[src/rtl/load_store_unit_pkg.sv]
// Shared types and helpers for the load/store unit: memory op encoding,
// FSM states and address-alignment predicates.
package load_store_unit_pkg;

  typedef enum logic [3:0] {
    MEM_NONE = 4'd0,
    MEM_LB   = 4'd1,
    MEM_LH   = 4'd2,
    MEM_LW   = 4'd3,
    MEM_LBU  = 4'd4,
    MEM_LHU  = 4'd5,
    MEM_SB   = 4'd6,
    MEM_SH   = 4'd7,
    MEM_SW   = 4'd8
  } mem_op_t;

  typedef enum logic [1:0] {
    LSU_IDLE = 2'd0,
    LSU_REQ  = 2'd1,
    LSU_WAIT = 2'd2,
    LSU_RESP = 2'd3
  } lsu_state_t;

  function automatic logic is_store(input mem_op_t op);
    return (op == MEM_SB) || (op == MEM_SH) || (op == MEM_SW);
  endfunction

  // Halfword ops need a[0]==0, word ops need a[1:0]==0; bytes are always aligned.
  function automatic logic is_misaligned(input mem_op_t op, input logic [1:0] a);
    case (op)
      MEM_LH, MEM_LHU, MEM_SH: return a[0];
      MEM_LW, MEM_SW:          return |a;
      default:                 return 1'b0;
    endcase
  endfunction

endpackage

[src/rtl/load_store_unit_align.sv]
// Combinational lane steering: store data replication and byte enables,
// plus load lane extraction with sign/zero extension.
module load_store_unit_align
  import load_store_unit_pkg::*;
(
  input  mem_op_t     op,
  input  logic [1:0]  addr_lo,
  input  logic [31:0] store_data,
  input  logic [31:0] rdata,
  output logic [31:0] wdata,
  output logic [3:0]  wstrb,
  output logic [31:0] load_val
);

  logic [7:0]  byte_lane;
  logic [15:0] half_lane;

  always_comb begin
    byte_lane = 8'(rdata >> {addr_lo, 3'b000});
    half_lane = addr_lo[1] ? rdata[31:16] : rdata[15:0];
  end

  always_comb begin
    wdata = 32'h0;
    wstrb = 4'b0000;
    case (op)
      MEM_SB: begin
        wdata = {4{store_data[7:0]}};
        wstrb = 4'b0001 << addr_lo;
      end
      MEM_SH: begin
        wdata = {2{store_data[15:0]}};
        wstrb = 4'b0011 << addr_lo;
      end
      MEM_SW: begin
        wdata = store_data;
        wstrb = 4'b1111;
      end
      default: ;
    endcase
  end

  always_comb begin
    load_val = 32'h0;
    case (op)
      MEM_LB:  load_val = {{24{byte_lane[7]}}, byte_lane};
      MEM_LBU: load_val = {24'h0, byte_lane};
      MEM_LH:  load_val = {{16{half_lane[15]}}, half_lane};
      MEM_LHU: load_val = {16'h0, half_lane};
      MEM_LW:  load_val = rdata;
      default: ;
    endcase
  end

endmodule

[src/rtl/load_store_unit.sv]
// Memory stage: accepts one op from execute, runs it over the req/gnt/rvalid
// data bus (or passes the ALU result through) and emits a one-cycle writeback.
module load_store_unit
  import load_store_unit_pkg::*;
#(
  parameter int TIMEOUT_CYCLES = 256
) (
  input  logic        clk,
  input  logic        rst,
  input  logic        valid_in,
  input  mem_op_t     mem_op,
  input  logic [31:0] alu_result,
  input  logic [31:0] store_data,
  input  logic [4:0]  rd_in,
  output logic        ready_out,
  output logic        valid_out,
  output logic [31:0] result,
  output logic [4:0]  rd_out,
  output logic        misalign_err,
  output logic        bus_err,
  output logic        dmem_req,
  output logic        dmem_we,
  output logic [31:0] dmem_addr,
  output logic [31:0] dmem_wdata,
  output logic [3:0]  dmem_wstrb,
  input  logic        dmem_gnt,
  input  logic        dmem_rvalid,
  input  logic [31:0] dmem_rdata
);

  localparam int CW = (TIMEOUT_CYCLES > 2) ? $clog2(TIMEOUT_CYCLES) : 1;

  lsu_state_t  state_q, state_d;
  mem_op_t     op_q;
  logic [31:0] addr_q, data_q, result_q, result_d;
  logic [4:0]  rd_q;
  logic [CW-1:0] cnt_q, cnt_d;
  logic        merr_q, merr_d, berr_q, berr_d, capture;
  logic        timeout;
  logic [31:0] al_wdata, load_val;
  logic [3:0]  al_wstrb;

  load_store_unit_align u_align (
    .op         (op_q),
    .addr_lo    (addr_q[1:0]),
    .store_data (data_q),
    .rdata      (dmem_rdata),
    .wdata      (al_wdata),
    .wstrb      (al_wstrb),
    .load_val   (load_val)
  );

  assign timeout = (cnt_q == CW'(TIMEOUT_CYCLES - 1));

  always_ff @(posedge clk or posedge rst) begin
    if (rst) begin
      state_q  <= LSU_IDLE;
      op_q     <= MEM_NONE;
      addr_q   <= 32'h0;
      data_q   <= 32'h0;
      rd_q     <= 5'h0;
      cnt_q    <= '0;
      result_q <= 32'h0;
      merr_q   <= 1'b0;
      berr_q   <= 1'b0;
    end else begin
      state_q  <= state_d;
      cnt_q    <= cnt_d;
      result_q <= result_d;
      merr_q   <= merr_d;
      berr_q   <= berr_d;
      if (capture) begin
        op_q   <= mem_op;
        addr_q <= alu_result;
        data_q <= store_data;
        rd_q   <= rd_in;
      end
    end
  end

  // Completion on the last allowed cycle beats the timeout.
  always_comb begin
    state_d  = state_q;
    cnt_d    = cnt_q;
    result_d = result_q;
    merr_d   = merr_q;
    berr_d   = berr_q;
    capture  = 1'b0;
    case (state_q)
      LSU_IDLE: begin
        cnt_d = '0;
        if (valid_in) begin
          capture  = 1'b1;
          result_d = 32'h0;
          merr_d   = 1'b0;
          berr_d   = 1'b0;
          if (mem_op == MEM_NONE) begin
            state_d  = LSU_RESP;
            result_d = alu_result;
          end else if (is_misaligned(mem_op, alu_result[1:0])) begin
            state_d = LSU_RESP;
            merr_d  = 1'b1;
          end else begin
            state_d = LSU_REQ;
          end
        end
      end
      LSU_REQ: begin
        cnt_d = cnt_q + CW'(1);
        if (dmem_gnt) begin
          if (is_store(op_q)) begin
            state_d  = LSU_RESP;
            result_d = 32'h0;
          end else if (dmem_rvalid) begin
            state_d  = LSU_RESP;
            result_d = load_val;
          end else begin
            state_d = LSU_WAIT;
          end
        end else if (timeout) begin
          state_d  = LSU_RESP;
          berr_d   = 1'b1;
          result_d = 32'h0;
        end
      end
      LSU_WAIT: begin
        cnt_d = cnt_q + CW'(1);
        if (dmem_rvalid) begin
          state_d  = LSU_RESP;
          result_d = load_val;
        end else if (timeout) begin
          state_d  = LSU_RESP;
          berr_d   = 1'b1;
          result_d = 32'h0;
        end
      end
      LSU_RESP: state_d = LSU_IDLE;
      default:  state_d = LSU_IDLE;
    endcase
  end

  always_comb begin
    ready_out    = (state_q == LSU_IDLE);
    valid_out    = (state_q == LSU_RESP);
    result       = result_q;
    rd_out       = rd_q;
    misalign_err = valid_out & merr_q;
    bus_err      = valid_out & berr_q;
    dmem_req     = (state_q == LSU_REQ);
    dmem_we      = dmem_req & is_store(op_q);
    dmem_addr    = {addr_q[31:2], 2'b00};
    dmem_wdata   = dmem_req ? al_wdata : 32'h0;
    dmem_wstrb   = dmem_req ? al_wstrb : 4'b0000;
  end

endmodule

[config.mk]
export PLATFORM = ihp-sg13g2
export DESIGN_NAME = load_store_unit
export DESIGN_NICKNAME = d
export VERILOG_FILES = /design/src/rtl/load_store_unit_pkg.sv /design/src/rtl/load_store_unit_align.sv /design/src/rtl/load_store_unit.sv
export SDC_FILE = /design/constraint.sdc
export NUM_CORES = 1
export LEC_CHECK = 0
export ABC_AREA = 0
export BUFFER_PORTS_ARGS = -buffer_cell sg13g2_buf_4
export CAP_MARGIN = 20
export CORE_MARGIN = 30
export CORE_UTILIZATION = 40
export CTS_BUF_LIST = sg13g2_buf_4
export DETAILED_ROUTE_END_ITERATION = 6
export PLACE_DENSITY = 0.69
export SYNTH_ARGS = -nofsm -noshare
export SYNTH_HDL_FRONTEND = slang
export SYNTH_SLANG_ARGS = --single-unit
export TNS_END_PERCENT = 5
[constraint.sdc]
create_clock -name clk -period 5.7 [get_ports clk]
set_input_delay 0.57 -clock clk [delete_from_list [all_inputs] [get_ports clk]]
set_output_delay 0.57 -clock clk [all_outputs]
set_load 0.05 [all_outputs]
==> results of run 1 <==
[power by group]
part / switching, µW / total (µW) / internal [µW]
clock network: 239 / 558 / 318
registers: 167 / 1780 / 1610
logic: 1050 / 1810 / 761
[worst max-delay path, stage by stage, from the launching register on]
cell and delay [ns]:
dfrbpq_1 0.21, nor2b_1 0.29, a22oi_1 0.22, nor2_1 0.24, buf_1 0.18, and2_1 0.12
buf_4 0.13
[cell type report]
type	count	area [µm²]	share of cell area [%]
flip-flops and latches	117	5730	35.9
multi-input cells	506	5480	34.3
repair buffers	301	3770	23.6
clock buffers	49	711	4.45
inverters	39	212	1.33
clock inverters	11	59.9	0.375
tie cells	2	14.5	0.0909
[sequential cells by signal, summed over array words and instances, names as in the netlist]
name	count
cnt_q	8
op_q	4
berr_q	1
rd_out	5
state_q	2
result	32
addr_q	32
merr_q	1
data_q	32
[placed cells by master (no fill, tap or decap), types with 2 or more instances in the layout]
cell	n
dfrbpq_1	117
nor4_1	8
nor3_1	4
tielo	2
and3_1	4
nand2_1	61
nand3b_1	5
mux2_1	81
a21oi_1	43
and2_1	29
buf_1	83
or2_1	4
nor2b_1	22
a221oi_1	8
inv_1	50
a22oi_1	14
nor2_1	33
nand2b_1	24
o21ai_1	66
a21o_1	36
a21oi_2	2
nand3_1	46
buf_4	267
xor2_1	4
nand4_1	7
[through the flow]
step | power [µW] | util (%) | setup WS (ns) | std cells | hold slack [ns]
floorplan | 3100 | - | 2.92 | 762 | 0.261
global placement | 3600 | 49.6 | 3.76 | 965 | 0.279
detailed placement | 3620 | 49.6 | 3.69 | 965 | 0.287
CTS | 4180 | 52.2 | 3.33 | 1025 | 0.298
global route | 4380 | 52.2 | 3.15 | 1025 | 0.307
finish | 4150 | 52.2 | 3.35 | 1025 | 0.296
[logic make-up (layout without fill, tap and decap cells)]
family / count (synthesis) / in the layout
compound gates: 169 / 169
mux: 81 / 81
simple gates: 251 / 251
flops: 117 / 117
other cells: 1 / 2
xor+xnor: 5 / 5
buf+inv: 137 / 400
[routing by layer]
metal | GRT usage [%] | vias up | wire (µm)
Metal1 | - | 3176 | -
Metal2 | 20.0 | 2798 | 18200
Metal3 | 12.3 | 92 | 14600
Metal4 | 0.0550 | 0 | 830
Metal5 | 0 | - | 0
[final timing paths]
check,start,endpoint,slack (ns)
worst max-delay path,op_q[1],dmem_wdata[0],3.35
worst min-delay path,result[12],result[12],0.30
worst max register to register,op_q[1],result[18],3.76
worst min register to register,result[12],result[12],0.30
max in group asynchronous,rst,data_q[22],4.18
min in group asynchronous,rst,addr_q[21],0.57
==> impl_metrics.tcl, run 1 <==
set metrics [dict create \
    outcome "finished with violations" \
    violations "max-fanout violations" \
    htree_levels 5 \
    syn_inst 761 \
    cts_resized 0 \
    areaGrowthSynthToFinish_pct 28.3 \
    track_usage_pct 7.89 \
    tap_cells 0 \
    power.density_mw_per_mm2 260 \
    first_global_vias 6348 \
    synthSimpleGateAreaFrac_pct 17.6 \
    yosys.cell_count.top_type "dfrbpq_1" \
    drv_slew 0 \
    hold_depth 2 \
    die_w_um 236 \
    seq_area_frac_synth_pct 46.0 \
    ios 221 \
    start_util_pct 40.7 \
    wire_per_inst_um 32.8 \
    vias 6066 \
    dpl_cell_area_mm2 0.0152 \
    yosys-top-cells-count "117 x dfrbpq_1, 81 x mux2_1, 66 x o21ai_1" \
    postCtsSetupRepairBufs 0 \
    arrival_ns 1.78 \
    viasPerCell 5.92 \
    worst_clock_skew_ns 0.0127 \
    clk_latency_ns 0.39 \
    synth_comb_area_leader "simple AND/OR/NAND/NOR gates" \
    drt-total-wl_mm 33.7 \
    core_area_mm2 0.0306 \
    cts_made_buffers 49 \
    leakagePower_uw 1.02 \
    synth_area_leaders "dfrbpq_1 46%, mux2_1 12%, o21ai_1 4.8%" \
    port_buffers 218 \
    timing.setup.critical_path_class "reg -> out" \
    max_freq_mhz 426 \
    synth.avg_cell_area_um2 16.4 \
    antenna_cells 0 \
    reg2reg_depth 7 \
    crit_path_end_kind "output port" \
    synthMuxAreaShare_pct 11.8 \
    cp_max_fo 8 \
    relSlewSlack_pct 84.1 \
    clk_pin_slew_ns 0.04 \
    rsz0062_at_grt "no" \
    fillers 1771 \
    synthDistinctLibCells 33 \
    post-route-period-util_pct 41.2 \
    ys_warn_count 1 \
    clk_path_buf_depth 3 \
    grt_overflow 0 \
    drive_above_1_share_pct 26.5 \
    die-area_mm2 0.0559 \
    hold_path_class "reg -> reg" \
    synth_area_mm2 0.0125 \
    die_height_um 236 \
    cts.sinks 117 \
    drv_fanout 1 \
    required_ns 5.13 \
    synth-main-ff-cell "dfrbpq_1" \
    cts_hold_buf 0 \
    gp_congestion 0.559 \
    tritoncts "done" \
    drt_iter0_drc 268 \
    finalNetCount 1126 \
    rows 46 \
    grt_pass1_wl_mm 48.3 \
    cp-start-kind "flop" \
    ys_ff_latch 117 \
    min_period_ns 2.35 \
    setup-tns-final_ns 0 \
    ir_drop_mv 5.53 \
    ant_nets 0 \
    synthXorXnorAreaFrac_pct 0.583 \
    synth_top_area_share_pct 46.0 \
    stdcell_area_mm2 0.0160 \
    final_hold_viol_count 0 \
    setup_viol 0 \
    dpl.hpwl_mm 28.1 \
    grt_max_degree 17 \
    first_pass_iters 4 \
    worst_slew_pin_slew_ns 0.399 \
    synth_largest_area_cell "dfrbpq_1" \
    synth_compound_area_share_pct 14.0 \
    antenna_found_initial 0 \
    drc 0 \
    clockRootBuffer "buf_4" \
    drv_cap 0 \
]
(Power assumes the default switching activity.)
==> run 2: changes to the inputs <==
Settings changed: PLACE_DENSITY 0.69 to 0.72.
Clock period 5.7 ns to 2 ns, I/O delays scaled along.
==> impl_metrics.tcl, run 2 (same netlist as run 1, synthesis figures left out) <==
set metrics [dict create \
    relSlewSlack_pct 85.8 \
    vias 6593 \
    track_usage_pct 8.29 \
    worst_slew_pin_slew_ns 0.357 \
    start_util_pct 40.7 \
    cts.sinks 117 \
    switching_power_uw 4210 \
    rows 46 \
    grt_overflow 0 \
    die_height_um 236 \
    worst_clock_skew_ns 0.0124 \
    grt_max_degree 17 \
    ant_nets 0 \
    tap_cells 0 \
    hold_path_class "in -> reg" \
    mostFrequentLayoutCells "267 x buf_4, 117 x dfrbpq_1, 81 x mux2_1, 81 x buf_1, 71 x dlygate4sd3_1" \
    max_stage_delay_ns 0.20 \
    gp_congestion 0.537 \
    htree_levels 5 \
    final_hold_viol_count 0 \
    reg2reg_slack_ns 0.47 \
    stdcell_area_mm2 0.0172 \
    first_global_vias 6825 \
    drt-total-wl_mm 35.3 \
    drv_fanout 1 \
    cpMaxStageDelayCell "dfrbpq_1" \
    drt_iter0_drc 323 \
    utilization_pct 56.1 \
    antenna_cells 0 \
    setup-tns-final_ns 0 \
    setup_viol 0 \
    timing.setup.critical_path_class "reg -> out" \
    post-route-period-util_pct 94.8 \
    drc 0 \
    clk_pin_slew_ns 0.04 \
    dpl_cell_area_mm2 0.0153 \
    drv_slew 0 \
    min_to "state_q[1]" \
    worstHoldStart "dmem_gnt" \
    r2r_start "op_q[2]" \
    cp-start-kind "flop" \
    grt_pass1_wl_mm 51.1 \
    holdWs_ns 0.0638 \
    outcome "finished with violations" \
    hold_depth 3 \
    dpl.hpwl_mm 28.3 \
    violations "max-fanout violations" \
    p_int_uw 7780 \
    arrival_ns 1.70 \
    first_pass_iters 4 \
    wire_per_inst_um 32.1 \
    rr_endpoint "result[19]" \
    dp_cells 970 \
    leakagePower_uw 0.988 \
    swShare_pct 35.1 \
    power.density_mw_per_mm2 698 \
    rsz0062_at_grt "no" \
    cts_made_buffers 49 \
    clockRootBuffer "buf_4" \
    clockPowerShare_pct 13.2 \
    finalNetCount 1202 \
    core_area_mm2 0.0306 \
    reg2reg_depth 8 \
    required_ns 1.80 \
    seqPwrFrac_pct 42.5 \
    crit_path_frequent_cell "buf_1" \
    clk_latency_ns 0.39 \
    final_common_cell "buf_4" \
    max_freq_mhz 527 \
    viasPerCell 5.99 \
    final_cells 1101 \
    cp_max_fo 8 \
    comb_power_share_pct 44.3 \
    ios 221 \
    antenna_found_initial 0 \
    drv_cap 0 \
    die-area_mm2 0.0559 \
    areaGrowthSynthToFinish_pct 38.1 \
    clk_path_buf_depth 3 \
    tritoncts "done" \
    port_buffers 218 \
    die_w_um 236 \
    min_period_ns 1.90 \
    drive_above_1_share_pct 25.4 \
    worstPathCellList "buf_1 -> nor2_2 -> and2_1 -> buf_1 -> buf_2 -> a22oi_1 -> nor2_1 -> buf_4" \
    ir_drop_mv 12.8 \
    crit_path_end_kind "output port" \
]
==> run 2: changes by cell type in the layout (fill, tap and decap cells not counted), sizes merged <==
cell / before / now
buf: 350 / 355
dlygate4sd3: 0 / 71
==> run 2: worst max-delay path by stage <==
stage | from | slack (ns) | to | cells after the start
finish | op_q[2] | 0.10 | dmem_wdata[20] | 8
floorplan | op_q[3] | 0.36 | dmem_wstrb[0] | 5
CTS | op_q[2] | 0.08 | dmem_wdata[22] | 8
global route | op_q[2] | 0.0002 | dmem_wdata[22] | 8
global placement | state_q[0] | 0.50 | addr_q[8] | 5
detailed placement | op_q[2] | 0.48 | result[19] | 8
==> run 2: final cells by class <==
cell class	count	area, µm²
tie	2	14.5
clock buffer	49	711
multi-input combinational	506	5480
fill	1623	13400
clock inverter	11	59.9
inverter	39	214
timing repair buffer	377	4990
sequential	117	5730
==> run 2: layer usage <==
metal,vias up,wire (µm),global-route usage [%]
Metal1,3344,-,-
Metal2,3053,18900,20.9
Metal3,196,14900,12.7
Metal4,0,1490,0.535
Metal5,-,0,0
==> run 2: repair_timing <==
action | 4_1_cts | 5_1_grt
hold buffers | 69 | 2
endpoints found under the setup margin | 0 | 13
gates resized for setup | 0 | 3
endpoints found under the hold margin | 69 | 2
setup buffers | 0 | 0
==> run 2: power groups by stage <==
stage	Combinational [µW]	Sequential [µW]	Clock [µW]
after floorplan	3470	5370	0
after global placement	5150	5120	0
after detailed placement	5210	5120	0
after CTS	5310	5100	1600
after global routing	5690	5190	1720
final	5310	5100	1590
==> run 2: worst max-delay path: cells and delay by family (launching register included) <==
family	cells	cell delay, ns
DFF	1	0.20
and+or+nand+nor	3	0.42
buffers and inverters	4	0.60
AOI/OAI and AO/OA	1	0.10
==> run 2: per-stage QoR <==
stage,total power (µW),worst slack [ns]
5_1_grt,12600,0.000217
3_5_place_dp,10300,0.481
2_1_floorplan,8830,0.361
6_report,12000,0.103
4_1_cts,12000,0.0780
3_3_place_gp,10300,0.500
